--- config.mk ---
export PLATFORM = ihp-sg13g2
export DESIGN_NAME = dsr_align_ctrl_flat
export DESIGN_NICKNAME = d
export VERILOG_FILES = /design/src/rtl/dsr_align_ctrl_if.sv /design/src/rtl/dsr_align_ctrl.sv /design/src/flat_wrapper.sv
export SDC_FILE = /design/constraint.sdc
export NUM_CORES = 1
export LEC_CHECK = 0
export ABC_AREA = 1
export BUFFER_PORTS_ARGS = -buffer_cell sg13g2_buf_2
export CAP_MARGIN = 20
export CORE_ASPECT_RATIO = 2
export CORE_MARGIN = 25
export CORE_UTILIZATION = 28
export DETAILED_ROUTE_END_ITERATION = 10
export PLACE_DENSITY = 0.56
export SYNTH_ARGS = -nofsm -noshare
export SYNTH_HDL_FRONTEND = slang
export SYNTH_SLANG_ARGS = --single-unit
--- constraint.sdc ---
create_clock -name CLK -period 2 [get_ports CLK]
set_clock_uncertainty 0.2 [all_clocks]
set_input_delay 0.4 -clock CLK [delete_from_list [all_inputs] [get_ports CLK]]
set_output_delay 0.4 -clock CLK [all_outputs]
set_load 0.1 [all_outputs]
--- src/rtl/dsr_align_ctrl_if.sv ---
// Deserializer alignment controller bus: training data and
// START in, reset, slip, status and pipeline-start outputs out.
interface dsr_align_ctrl_if #(
    parameter int NCH = 6,
    parameter int DW  = 8
);
    logic              START;
    logic [NCH*DW-1:0] DATA;
    logic              DSR_RST;
    logic [NCH-1:0]    BIT_SLIP_EVN;
    logic [NCH-1:0]    BIT_SLIP_ODD;
    logic              STRT_PIPE;
    logic [NCH-1:0]    ALIGNED;
    logic [NCH-1:0]    FAIL;
    logic              ALL_ALIGNED;
    logic              BUSY;

    modport master (
        output START, DATA,
        input  DSR_RST, BIT_SLIP_EVN, BIT_SLIP_ODD,
        input  STRT_PIPE, ALIGNED, FAIL, ALL_ALIGNED, BUSY
    );

    modport slave (
        input  START, DATA,
        output DSR_RST, BIT_SLIP_EVN, BIT_SLIP_ODD,
        output STRT_PIPE, ALIGNED, FAIL, ALL_ALIGNED, BUSY
    );
endinterface

--- src/rtl/dsr_align_ctrl.sv ---
// Multi-channel deserializer word-alignment sequencer with bit slip.
// Define DSR_ALIGN_TMR_EN for triplicated, majority-voted state.
module dsr_align_ctrl #(
    parameter int             NCH      = 6,
    parameter int             DW       = 8,
    parameter logic [DW-1:0]  PATTERN  = DW'(8'hA5),
    parameter int             RST_CYC  = 6,
    parameter int             WAIT_CYC = 5
) (
    input logic             CLK,
    input logic             RST_B,
    dsr_align_ctrl_if.slave bus
);
    localparam int MAXC = (RST_CYC > WAIT_CYC) ? RST_CYC : WAIT_CYC;
    localparam int WW   = $clog2(MAXC + 1);
    localparam int SW   = $clog2(DW + 1);

    typedef enum logic [2:0] {
        S_IDLE,
        S_DSR_RST,
        S_WRST,
        S_SETTLE,
        S_CHECK,
        S_SLIP,
        S_RESTART,
        S_DONE
    } state_t;

    // Every register lives in this bundle so the TMR build votes it as one.
    typedef struct packed {
        state_t         state;
        logic [WW-1:0]  wcnt;
        logic [SW-1:0]  scnt;
        logic [NCH-1:0] aligned;
        logic [NCH-1:0] fail;
        logic           dsr_rst;
        logic [NCH-1:0] evn;
        logic [NCH-1:0] odd;
        logic           strt;
        logic           all_al;
        logic           busy;
    } ctl_t;

    ctl_t           w_q;
    ctl_t           w_d;
    logic [NCH-1:0] w_hit;
    logic [NCH-1:0] w_mask;

    always_comb begin
        w_d    = w_q;
        w_hit  = '0;
        w_mask = '0;
        unique case (w_q.state)
            S_IDLE: begin
                w_d.state = S_DSR_RST;
                w_d.wcnt  = '0;
            end
            S_DSR_RST: begin
                if (w_q.wcnt == WW'(RST_CYC - 1)) begin
                    w_d.state = S_WRST;
                    w_d.wcnt  = '0;
                end else begin
                    w_d.wcnt = w_q.wcnt + WW'(1);
                end
            end
            S_WRST: begin
                w_d.state = S_SETTLE;
                w_d.wcnt  = '0;
            end
            S_SETTLE: begin
                if (w_q.wcnt == WW'(WAIT_CYC - 1)) begin
                    w_d.state = S_CHECK;
                    w_d.wcnt  = '0;
                end else begin
                    w_d.wcnt = w_q.wcnt + WW'(1);
                end
            end
            S_CHECK: begin
                for (int n = 0; n < NCH; n++) begin
                    w_hit[n] = !w_q.aligned[n] && !w_q.fail[n]
                            && (bus.DATA[n*DW +: DW] == PATTERN);
                end
                w_d.aligned = w_q.aligned | w_hit;
                if (&(w_d.aligned | w_q.fail)) begin
                    w_d.state = S_RESTART;
                end else if (w_q.scnt < SW'(DW)) begin
                    w_d.state = S_SLIP;
                end else begin
                    w_d.fail  = w_q.fail | ~w_d.aligned;
                    w_d.state = S_RESTART;
                end
            end
            S_SLIP: begin
                w_d.scnt  = w_q.scnt + SW'(1);
                w_d.state = S_SETTLE;
                w_d.wcnt  = '0;
            end
            S_RESTART: w_d.state = S_DONE;
            S_DONE:    w_d.state = S_DONE;
        endcase

        if (bus.START && (w_q.state != S_IDLE)) begin
            w_d.state   = S_DSR_RST;
            w_d.wcnt    = '0;
            w_d.scnt    = '0;
            w_d.aligned = '0;
            w_d.fail    = '0;
        end

        // Outputs are decoded from the next state so they align with it.
        w_d.dsr_rst = (w_d.state == S_DSR_RST);
        w_d.evn     = '0;
        w_d.odd     = '0;
        if (w_d.state == S_SLIP) begin
            w_mask  = ~(w_d.aligned | w_d.fail);
            w_d.odd = w_mask;
            w_d.evn = (w_d.scnt == SW'(DW / 2)) ? '0 : w_mask;
        end
        w_d.strt   = (w_d.state == S_RESTART);
        w_d.busy   = (w_d.state != S_DONE);
        w_d.all_al = (w_d.state == S_DONE) && (&w_d.aligned);
    end

`ifdef DSR_ALIGN_TMR_EN
    ctl_t r_q0;
    ctl_t r_q1;
    ctl_t r_q2;

    always_ff @(posedge CLK or negedge RST_B) begin
        if (!RST_B) begin
            r_q0      <= '0;
            r_q1      <= '0;
            r_q2      <= '0;
            r_q0.busy <= 1'b1;
            r_q1.busy <= 1'b1;
            r_q2.busy <= 1'b1;
        end else begin
            r_q0 <= w_d;
            r_q1 <= w_d;
            r_q2 <= w_d;
        end
    end

    assign w_q = ctl_t'((r_q0 & r_q1) | (r_q1 & r_q2) | (r_q0 & r_q2));
`else
    ctl_t r_q;

    always_ff @(posedge CLK or negedge RST_B) begin
        if (!RST_B) begin
            r_q      <= '0;
            r_q.busy <= 1'b1;
        end else begin
            r_q <= w_d;
        end
    end

    assign w_q = r_q;
`endif

    assign bus.DSR_RST      = w_q.dsr_rst;
    assign bus.BIT_SLIP_EVN = w_q.evn;
    assign bus.BIT_SLIP_ODD = w_q.odd;
    assign bus.STRT_PIPE    = w_q.strt;
    assign bus.ALIGNED      = w_q.aligned;
    assign bus.FAIL         = w_q.fail;
    assign bus.ALL_ALIGNED  = w_q.all_al;
    assign bus.BUSY         = w_q.busy;
endmodule

--- src/flat_wrapper.sv ---
// flat-port wrapper written by rule: the top's interface ports become plain ports
module dsr_align_ctrl_flat 
#(
    parameter int             NCH      = 6,
    parameter int             DW       = 8,
    parameter logic [DW-1:0]  PATTERN  = DW'(8'hA5),
    parameter int             RST_CYC  = 6,
    parameter int             WAIT_CYC = 5
)
  (CLK, RST_B, bus_START, bus_DATA, bus_DSR_RST, bus_BIT_SLIP_EVN, bus_BIT_SLIP_ODD, bus_STRT_PIPE, bus_ALIGNED, bus_FAIL, bus_ALL_ALIGNED, bus_BUSY);
  dsr_align_ctrl_if #(.NCH(NCH), .DW(DW)) bus_i ();
  input logic CLK;
  input logic RST_B;
  input wire logic [$bits(bus_i.START)-1:0] bus_START;
  input wire logic [$bits(bus_i.DATA)-1:0] bus_DATA;
  output wire logic [$bits(bus_i.DSR_RST)-1:0] bus_DSR_RST;
  output wire logic [$bits(bus_i.BIT_SLIP_EVN)-1:0] bus_BIT_SLIP_EVN;
  output wire logic [$bits(bus_i.BIT_SLIP_ODD)-1:0] bus_BIT_SLIP_ODD;
  output wire logic [$bits(bus_i.STRT_PIPE)-1:0] bus_STRT_PIPE;
  output wire logic [$bits(bus_i.ALIGNED)-1:0] bus_ALIGNED;
  output wire logic [$bits(bus_i.FAIL)-1:0] bus_FAIL;
  output wire logic [$bits(bus_i.ALL_ALIGNED)-1:0] bus_ALL_ALIGNED;
  output wire logic [$bits(bus_i.BUSY)-1:0] bus_BUSY;
  assign bus_i.START = bus_START;
  assign bus_i.DATA = bus_DATA;
  assign bus_DSR_RST = bus_i.DSR_RST;
  assign bus_BIT_SLIP_EVN = bus_i.BIT_SLIP_EVN;
  assign bus_BIT_SLIP_ODD = bus_i.BIT_SLIP_ODD;
  assign bus_STRT_PIPE = bus_i.STRT_PIPE;
  assign bus_ALIGNED = bus_i.ALIGNED;
  assign bus_FAIL = bus_i.FAIL;
  assign bus_ALL_ALIGNED = bus_i.ALL_ALIGNED;
  assign bus_BUSY = bus_i.BUSY;
  dsr_align_ctrl #(.NCH(NCH), .DW(DW), .PATTERN(PATTERN), .RST_CYC(RST_CYC), .WAIT_CYC(WAIT_CYC)) u_core (.CLK(CLK), .RST_B(RST_B), .bus(bus_i));
endmodule
* Yosys cells after proc, flatten, opt, wreduce, memory -nomap -nowiden
Cells that the tools add are included.
Storage, ports and cells: logic and storage cells 90, bits of input ports 51, flip-flop bits (word level) 38
Operators by class: equality and inequality tests 21, bitwise logic cells 6, add/subtract/negate cells 2, reduce and logical (&&, ||, !) cells 34, multiplexer cells 15, order comparisons 1
Operators with widths (count):
- == test 8 bit, second input constant | 6
- == test 3 bit, second input constant | 9
- 2-to-1 mux 12 bit | 2
- OR 6 bit | 4
- 2-to-1 mux 22 bit | 1
- 2-to-1 mux 6 bit | 3
- case mux 3 bit (6 select lines) | 1
- logical AND 1 bit | 14
- logical NOT 1 bit | 12
- 2-to-1 mux 3 bit | 4
- NOT 6 bit | 2
- AND reduction 6 bit | 2
- case mux 3 bit (3 select lines) | 1
- == test 3 x 1 -> 1 bit, second input constant | 2
- == test 3 x 2 -> 1 bit, second input constant | 2
- adder 4 x 1 -> 4 bit, second input constant | 1
- == test 4 x 3 -> 1 bit, second input constant | 1
- < comparator 4 bit, second input constant | 1
- 2-to-1 mux 2 bit | 2
- 2-to-1 mux 4 bit | 1
- nonzero test 4 bit | 1
- OR reduction 2 bit | 2
- adder 3 x 1 -> 3 bit, second input constant | 1
- logical NOT 3 bit | 1
- 3 further kinds | 3

* Logic depth before layout (Yosys ltp)
Gate-level depths: netlist of the first run.
depth after elaboration 14, gate-level depth with buffers 15, gate-level depth less buffers 15

* Least setup slack after synthesis of the first run
Ideal clock, no wire load.
path kind input to register, from in bus_DATA[3], to reg u_core.r_q, in the netlist u_core.bus.BIT_SLIP_EVN[1], buffers on the path 1, arrival 1.240 ns, cell stages on the path 14, slack 0.435 ns, setup time 0.125 ns, path through nor2_2 nor2b_1 nand3b_1 nand2_1 nor2_1 nor2_1 nand2_1 nand2_2 nand2_2 nand2_2 nand2_2 nand3_1 buf_8 nor3_2
RTL lines:
- start, declared | RTL line flat_wrapper.sv:15 | input wire logic [$bits(bus_i.DATA)-1:0] bus_DATA;
- end signal, assigned | RTL line dsr_align_ctrl.sv:153 | r_q <= w_d;
- end, declared | RTL line dsr_align_ctrl.sv:146 | ctl_t r_q;

==> impl_metrics.toml, run 1 <==
[critical_path]
cp.required_ps = 1840
critPathArrivalTime_ps = 1520
crit_slowest_cell = "nand3_1"
cp_common_cell = "nand2_2"
reg2reg_slack_ps = 380
crit_path_end_kind = "flop"
cp_max_fo = 8
worstSetupStartpointType = "input port"
path_cells = "buf_2 -> nor2_2 -> nor2b_1 -> nand3b_1 -> nand2_1 -> nor2_1 -> nor2_1 -> nand2_1 -> nand2_2 -> nand2_2 -> nand2_2 -> nand2_2 -> nand3_1 -> buf_8 -> nor3_2"
critPathMaxStageDelay_ps = 230
critPathKind = "input port to flop"

[floorplanning]
ios = 79
die-area_sq_um = 27920
die_h_microns = 212.6
rows = 42
dieWidth_microns = 131.3
core-area_sq_um = 12800
start_util = 0.2893
tap_cells = 0

[drt]
drc_errors = 0
viasPerCell = 5.223
drtIter0Drc = 80
ant_nets = 0
wl_mm = 8.426
wire_per_inst_microns = 25.69
vias = 1713
dr.pass1.iters = 4

[timing]
drv_fanout = 0
rsz0062_at_grt = "no"
finalCritPeriodShare = 0.8387
final.setup.tns_ps = 0
hold_viol_final = 0
period_minus_slack_ps = 1677
fin_hold_ws_ps = 116.7
tightest_slew_ps = 334.7
slew_violations = 0
setup_violations = 0
fmax_mhz = 596.1
max-slew-margin-rel = 0.8665

[power]
power.density_nw_per_um2 = 432.0
p_seq_frac = 0.574
p_switching_uw = 404.2
p_int_mw = 1.542
p_leak_nw = 540.3
switching_share = 0.2077
ir_drop_mv = 4.465
pwr-share-clk = 0.272
comb_power_share = 0.154

[global_routing]
grt.total_usage = 0.04244
grt_pass1_vias = 1759
grt_pass1_wl_mm = 12.60
antenna_found_initial = 0
grt_max_degree = 9
grt_remaining_overflow = 0

[outcome]
status = "complete, no violations"

[clocking]
insertion_delay_ps = 170
cts_setup_buffers = 0
htreeDepth = 3
clkSlewWorstSetupHoldPaths_ps = 30
cts-root-buf = "buf_8"
postCtsResizedCells = 0
cts.sinks = 38
clockBufferDepth = 2
cts_tree = "built"
hold_buffers = 0
cts_buffers = 9

[finish]
drive_above_1_share = 0.3811
nFillCells = 846
area_growth_pct = 21.66
finalNetCount = 379
diodes = 0
final_cell_count_no_fill = 328
fin_util = 0.3519
final_cell_area_sq_um = 4505

[placed_design]
hpwlAfterDp_mm = 7.154
place_inst = 317
io_buffers = 78
place_area_sq_um = 4282
place_congestion = 0.5533

[yosys]
synth_commonest_cells = "38 x dfrbpq_1, 31 x nor2_1, 30 x inv_1"
synth.top_cell.area_share = 0.5027
yosysMostFrequentCell = "dfrbpq_1"
syn_area_per_cell_sq_um = 14.47
synth_area_sq_um = 3703
synth.area.top_cells = "dfrbpq_1 50%, nor2_1 6.1%, nand2_1 5.5%, buf_1 4.7%, nand3_1 4.7%"
synth_seq_area_share = 0.5027
ys_ff_latch = 38
ys.flop_type = "dfrbpq_1"
synth_cell_type_count = 27
syn_inst = 256
synth_top_cell_by_area = "dfrbpq_1"
syn_nets = 307
ys_warn_count = 1

[worst_hold_path]
hold_path_class = "flop to flop"

[job]
maxCapViolCount = 0
## worst paths after layout
check / depth (start not counted) / end / startpoint
worst max-delay path: 15 / u_core.bus.BIT_SLIP_EVN[2] / bus_DATA[3]
worst min-delay path: 1 / u_core.r_q[31] / u_core.r_q[31]
worst max register to register: 7 / u_core.bus.BIT_SLIP_EVN[5] / u_core.r_q[36]
worst min register to register: 1 / u_core.r_q[31] / u_core.r_q[31]
max in group asynchronous: 2 / u_core.bus.ALIGNED[0] / RST_B
min in group asynchronous: 1 / u_core.bus.FAIL[1] / RST_B
## metal layers
layer / GRT usage / vias to the layer above / wire length, microns
Metal1: - / 961 / -
Metal2: 0.1235 / 728 / 5193
Metal3: 0.05477 / 24 / 3090
Metal4: 0 / 0 / 143
Metal5: 0 / - / 0
## layout by cell type, fill, tap and decap left out, types with 7 or more instances in the layout
| cell type | n |
|---|---|
| buf_2 | 79 |
| nand2_1 | 28 |
| dfrbpq_1 | 38 |
| buf_1 | 7 |
| nor3_1 | 9 |
| a21oi_1 | 10 |
| nand2_2 | 8 |
| nor2_2 | 13 |
| o21ai_1 | 7 |
| nor2_1 | 31 |
| nand3_1 | 19 |
| buf_8 | 10 |
| nand2b_1 | 7 |
| inv_1 | 32 |
## final cells by class
cell class,instances,area (sq um),share of cell area
multi-input combinational,157,1430,0.3174
timing repair buffer,87,791.1,0.1756
sequential,38,1862,0.4132
inverter,35,199.6,0.04430
clock buffer,9,212.3,0.04712
clock inverter,2,10.89,0.002416
## power by group through the flow
stage               logic [mW]  clock network, mW  registers (mW)
finish                   0.300              0.530            1.12
global route             0.341              0.574            1.12
CTS                      0.303              0.543            1.12
detailed placement       0.302                  0            1.13
global placement         0.302                  0            1.13
floorplan                0.197                  0            1.13
## metrics by stage
| stage | setup WS [ps] | total power [mW] |
|---|---|---|
| 2_1_floorplan | 434.8 | 1.330 |
| 3_3_place_gp | 152.4 | 1.427 |
| 3_5_place_dp | 142.0 | 1.428 |
| 4_1_cts | 325.7 | 1.963 |
| 5_1_grt | 205.1 | 2.035 |
| 6_report | 322.6 | 1.946 |
## sequential cells by signal (all words and copies together) (netlist names), 6 cells and up
signal and count:
u_core.bus.BIT_SLIP_EVN 6, u_core.r_q 10, u_core.bus.BIT_SLIP_ODD 6, u_core.bus.FAIL 6, u_core.bus.ALIGNED 6
## critical path: cells and delay by family
family | cells | cell delay, ps
buffers and inverters | 2 | 220
AND/OR/NAND/NOR | 13 | 890
## cell families after synthesis
group,Yosys count,synth area share
simple gates,137,0.3337
buf+inv,61,0.1112
flops,38,0.5027
compound gates,19,0.04850
xor+xnor,1,0.003920
(Power assumes the default switching activity.)
==> run 2: changes to the inputs <==
--- a/config.mk
+++ b/config.mk
@@ -12,7 +12,7 @@
 export CORE_MARGIN = 25
 export CORE_UTILIZATION = 28
 export DETAILED_ROUTE_END_ITERATION = 10
-export PLACE_DENSITY = 0.56
+export PLACE_DENSITY = 0.58
 export SYNTH_ARGS = -nofsm -noshare
 export SYNTH_HDL_FRONTEND = slang
 export SYNTH_SLANG_ARGS = --single-unit
==> constraint.sdc (replaced) <==
create_clock -name CLK -period 1.37 [get_ports CLK]
set_clock_uncertainty 0.2 [all_clocks]
set_input_delay 0.274 -clock CLK [delete_from_list [all_inputs] [get_ports CLK]]
set_output_delay 0.274 -clock CLK [all_outputs]
set_load 0.1 [all_outputs]
==> impl_metrics.toml, run 2 (synthesized netlist as in run 1, its figures left out) <==
[outcome]
status = "complete, but fails checks"
failed_checks = "negative setup slack"

[finish]
largest_reg_flops = 10
area_growth_pct = 44.88
mostFrequentLayoutCells = "86 x buf_2, 72 x buf_1, 32 x dfrbpq_1, 28 x inv_1, 25 x nor2_1"
final_common_cell = "buf_2"
largest_register = "u_core.r_q"
finalNetCount = 458
drive_above_1_share = 0.4226
diodes = 0
fin_util = 0.4191

[power]
p_switching_uw = 668.7
p_seq_frac = 0.535
p_leak_nw = 490.2
switching_share = 0.2189
ir_drop_mv = 8.137
pwr-share-clk = 0.254
power.density_nw_per_um2 = 569.3
comb_power_share = 0.211
p_int_mw = 2.385
total_power_mw = 3.054

[critical_path]
critPathKind = "input port to flop"
crit_slowest_cell = "buf_8"
path_cells = "buf_2 -> nor2_2 -> nor2b_2 -> nand3b_1 -> nand2_1 -> nor2_2 -> nor2_2 -> nand2_2 -> nand2_2 -> nand2_2 -> nand2_2 -> nand2_2 -> nand3_1 -> buf_8 -> buf_16 -> nor3_2"
worstSetupStartpointType = "input port"
cp_common_cell = "nand2_2"
critPathMaxStageDelay_ps = 120
critPathArrivalTime_ps = 1290
crit_path_end_kind = "flop"
cp_max_fo = 8
cp.required_ps = 1220

[clocking]
clockBufferDepth = 2
insertion_delay_ps = 170
cts-root-buf = "buf_8"
htreeDepth = 3
cts.sinks = 38
cts_tree = "built"
cts_buffers = 9
clkSlewWorstSetupHoldPaths_ps = 30
hold_buffers = 0

[timing]
fmax_mhz = 692.6
drv_fanout = 0
rsz0062_at_grt = "yes"
setup_slack_ps = -73.88
setup_violations = 13
tightest_slew_ps = 237.4
finalCritPeriodShare = 1.054
hold_viol_final = 0
final.setup.tns_ps = -681.4
period_minus_slack_ps = 1444
max-slew-margin-rel = 0.9053
fin_hold_ws_ps = 86.04
slew_violations = 0

[global_routing]
grt.total_usage = 0.04821
grt_pass1_wl_mm = 14.33
antenna_found_initial = 0
grt_max_degree = 9
grt_pass1_vias = 2047
grt_remaining_overflow = 0

[floorplanning]
die-area_sq_um = 27920
tap_cells = 0
die_h_microns = 212.6
core-area_sq_um = 12800
ios = 79
rows = 42
start_util = 0.2893
dieWidth_microns = 131.3

[drt]
dr_wl_metal3_mm = 3.502
metal4WireLength_microns = 302
wirelength_metal2_mm = 5.515
wl_mm = 9.320
vias = 1976
wire_per_inst_microns = 22.90
viasPerCell = 4.855
ant_nets = 0
dr.pass1.iters = 4
drc_errors = 0
drtIter0Drc = 74

[placed_design]
place_congestion = 0.5668
io_buffers = 78
post-place-ws_ps = -312.2
hpwlAfterDp_mm = 7.890

[worst_hold_path]
hold_path_class = "input port to asynchronous set/reset pin"

[job]
maxCapViolCount = 0
==> run 2: area by class of cell <==
class,count,area (sq um)
clock buffer,9,212.3
clock inverter,2,10.89
timing repair buffer,166,1517
multi-input combinational,157,1546
inverter,35,206.8
sequential,38,1872
fill,836,7437
==> run 2: per-layer routing <==
layer | share of wire | vias to the layer above | global-route usage
Metal4 | 0.032 | 0 | 0.003462
Metal1 | - | 1120 | -
Metal3 | 0.38 | 31 | 0.06445
Metal5 | 0 | - | 0
Metal2 | 0.59 | 825 | 0.1339
==> run 2: power groups by stage <==
stage / combinational, mW / sequential, mW / clock, mW
2_1_floorplan: 0.287 / 1.65 / 0
3_3_place_gp: 0.544 / 1.64 / 0
3_5_place_dp: 0.553 / 1.64 / 0
4_1_cts: 0.594 / 1.63 / 0.794
5_1_grt: 0.720 / 1.64 / 0.836
6_report: 0.645 / 1.64 / 0.775
==> run 2: path summary, 6_finish.rpt <==
check / from / endpoint / slack [ps] / depth (start not counted)
max in group asynchronous: RST_B / u_core.bus.ALIGNED[0] / 550 / 3
worst max-delay path: bus_DATA[3] / u_core.bus.BIT_SLIP_EVN[4] / -70 / 16
worst min-delay path: RST_B / u_core.r_q[35] / 90 / 1
worst min register to register: u_core.r_q[31] / u_core.r_q[31] / 110 / 1
min in group CLK: u_core.r_q[31] / u_core.r_q[31] / 110 / 1
worst max register to register: u_core.bus.FAIL[2] / u_core.bus.BIT_SLIP_EVN[4] / -70 / 15
==> run 2: timing repair <==
item                                    CTS  global route
cloned                                    0             0
resized for setup                        25            19
pin swaps                                16            10
endpoints found under the setup margin   16            19
setup buffers                             8             3
==> run 2: critical path: cells and delay by family <==
| family | cells | cell delay [ps] |
|---|---|---|
| buffers and inverters | 3 | 260 |
| and+or+nand+nor | 13 | 760 |
==> run 2: through the flow <==
step / std cells / instance area, sq um
floorplan: 256 / 3703
global placement: 386 / 4823
detailed placement: 386 / 4823
CTS: 404 / 5258
global route: 407 / 5365
finish: 407 / 5365
==> run 3: changes to the inputs <==
--- a/config.mk
+++ b/config.mk
@@ -12,7 +12,7 @@
 export CORE_MARGIN = 25
 export CORE_UTILIZATION = 28
 export DETAILED_ROUTE_END_ITERATION = 10
-export PLACE_DENSITY = 0.58
+export PLACE_DENSITY = 0.53
 export SYNTH_ARGS = -nofsm -noshare
 export SYNTH_HDL_FRONTEND = slang
 export SYNTH_SLANG_ARGS = --single-unit
==> impl_metrics.toml, run 3 (synthesized netlist as in run 1, its figures left out) <==
[power]
power.density_nw_per_um2 = 568.3
pwr-share-clk = 0.260
p_seq_frac = 0.536
switching_share = 0.2221
ir_drop_mv = 7.162
p_int_mw = 2.368
comb_power_share = 0.204
p_leak_nw = 490.0
total_power_mw = 3.045
p_switching_uw = 676.1

[critical_path]
cp_max_fo = 8
cp_common_cell = "nand2_2"
worstSetupStartpointType = "input port"
path_cells = "buf_2 -> nor2_1 -> nor2b_2 -> nand2_2 -> nand3_1 -> nand2_2 -> nor2_2 -> nand2_2 -> nand2_2 -> nand2_2 -> nand2_2 -> nand2_2 -> nand3_1 -> buf_4 -> buf_16 -> nor2_2"
cp.required_ps = 1220
critPathMaxStageDelay_ps = 120
crit_slowest_cell = "nor2b_2"
crit_path_end_kind = "flop"
critPathArrivalTime_ps = 1320
critPathKind = "input port to flop"
crit_buf_inv = 3
cpLargestDelayFamily = "simple AND/OR/NAND/NOR gates"

[clocking]
cts.sinks = 38
hold_buffers = 0
htreeDepth = 3
cts-root-buf = "buf_8"
clkSlewWorstSetupHoldPaths_ps = 30
cts_buffers = 9
clockBufferDepth = 2
insertion_delay_ps = 170
cts_tree = "built"

[drt]
viasPerCell = 4.867
metal4WireLength_microns = 475
dr_wl_metal3_mm = 3.411
drtIter0Drc = 55
wl_mm = 9.666
drc_errors = 0
wire_per_inst_microns = 23.35
vias = 2015
dr.pass1.iters = 4
wirelength_metal2_mm = 5.751
ant_nets = 0

[finish]
final_cell_count_no_fill = 414
final_common_cell = "buf_1"
nFillCells = 838
diodes = 0
drive_above_1_share = 0.4010
finalNetCount = 465
largest_reg_flops = 10
largest_register = "u_core.r_q"
area_growth_pct = 44.68
mostFrequentLayoutCells = "84 x buf_1, 83 x buf_2, 33 x dfrbpq_1, 29 x inv_1, 25 x nor2_1"
fin_util = 0.4185

[global_routing]
grt.total_usage = 0.04878
grt_pass1_wl_mm = 14.43
antenna_found_initial = 0
grt_remaining_overflow = 0
grt_pass1_vias = 2037
grt_max_degree = 9

[floorplanning]
dieWidth_microns = 131.3
tap_cells = 0
die_h_microns = 212.6
ios = 79
die-area_sq_um = 27920
rows = 42
start_util = 0.2893
core-area_sq_um = 12800

[timing]
hold_viol_final = 0
period_minus_slack_ps = 1468
finalCritPeriodShare = 1.071
tightest_slew_ps = 243.6
fmax_mhz = 681.4
slew_violations = 0
rsz0062_at_grt = "yes"
final.setup.tns_ps = -1142
setup_violations = 14
max-slew-margin-rel = 0.9028
setup_slack_ps = -97.63
drv_fanout = 0

[placed_design]
place_congestion = 0.5563
place_inst = 392
io_buffers = 78
hpwlAfterDp_mm = 7.890

[job]
maxCapViolCount = 0

[outcome]
status = "complete, but fails checks"
failed_checks = "negative setup slack"

[worst_hold_path]
hold_path_class = "flop to flop"
==> run 3: timing repair <==
action	CTS	global route
setup endpoints to repair	16	18
resized for setup	26	14
endpoints found under the hold margin	0	0
pin swaps	24	5
setup buffers	12	2
==> run 3: path summary, 6_finish.rpt <==
| path | startpoint | to | slack (ps) | cells after the start |
|---|---|---|---|---|
| setup reg to reg | u_core.bus.FAIL[2] | u_core.bus.BIT_SLIP_ODD[2] | -80 | 15 |
| setup / recovery | bus_DATA[19] | u_core.bus.BIT_SLIP_ODD[2] | -100 | 16 |
| hold reg to reg | u_core.r_q[31] | u_core.r_q[31] | 120 | 1 |
| min in group asynchronous | RST_B | u_core.r_q[33] | 160 | 1 |
| max in group asynchronous | RST_B | u_core.bus.ALIGNED[0] | 490 | 2 |
| hold / removal | u_core.r_q[31] | u_core.r_q[31] | 120 | 1 |
==> run 3: final cells by class <==
type                    instances  area, sq um  area share
flip-flops and latches         38         1871      0.3491
multi-input cells             157         1542      0.2878
clock buffers                   9        212.3     0.03962
inverters                      35        205.0     0.03827
clock inverters                 2        10.89    0.002032
repair buffers                173         1517      0.2831
==> run 3: per-layer routing <==
layer	up-vias	GRT usage	share of wire
Metal1	1136	-	-
Metal3	38	0.05980	0.35
Metal4	2	0.002638	0.049
Metal5	-	0	0.0028
Metal2	839	0.1434	0.59
==> run 3: power by group through the flow <==
stage / Combinational, mW / Sequential, mW / Clock [mW]
6_report: 0.621 / 1.63 / 0.793
3_5_place_dp: 0.573 / 1.64 / 0
5_1_grt: 0.694 / 1.63 / 0.850
3_3_place_gp: 0.567 / 1.64 / 0
4_1_cts: 0.607 / 1.63 / 0.816
2_1_floorplan: 0.287 / 1.65 / 0
==> run 3: stage by stage <==
step | setup WS (ps) | hold slack, ps | area (sq um)
after global routing | -192.2 | 151.9 | 5358
after global placement | -341.6 | 111.5 | 4850
after CTS | -85.76 | 126.1 | 5294
after detailed placement | -370.7 | 114.9 | 4850
after floorplan | -65.31 | 91.23 | 3703
final | -97.63 | 124.3 | 5358
==> run 3: worst register-to-register path, stage by stage (launching register included) <==
cell and delay (ps):
dfrbpq_2 180, nor2_2 50, nor2b_2 100, nand2_2 60, nand3_1 60, nand2_2 60, nor2_2 80, nand2_2 60
nand2_2 40, nand2_2 60, nand2_2 40, nand2_2 50, nand3_1 50, buf_4 120, buf_16 90, nor2_2 30
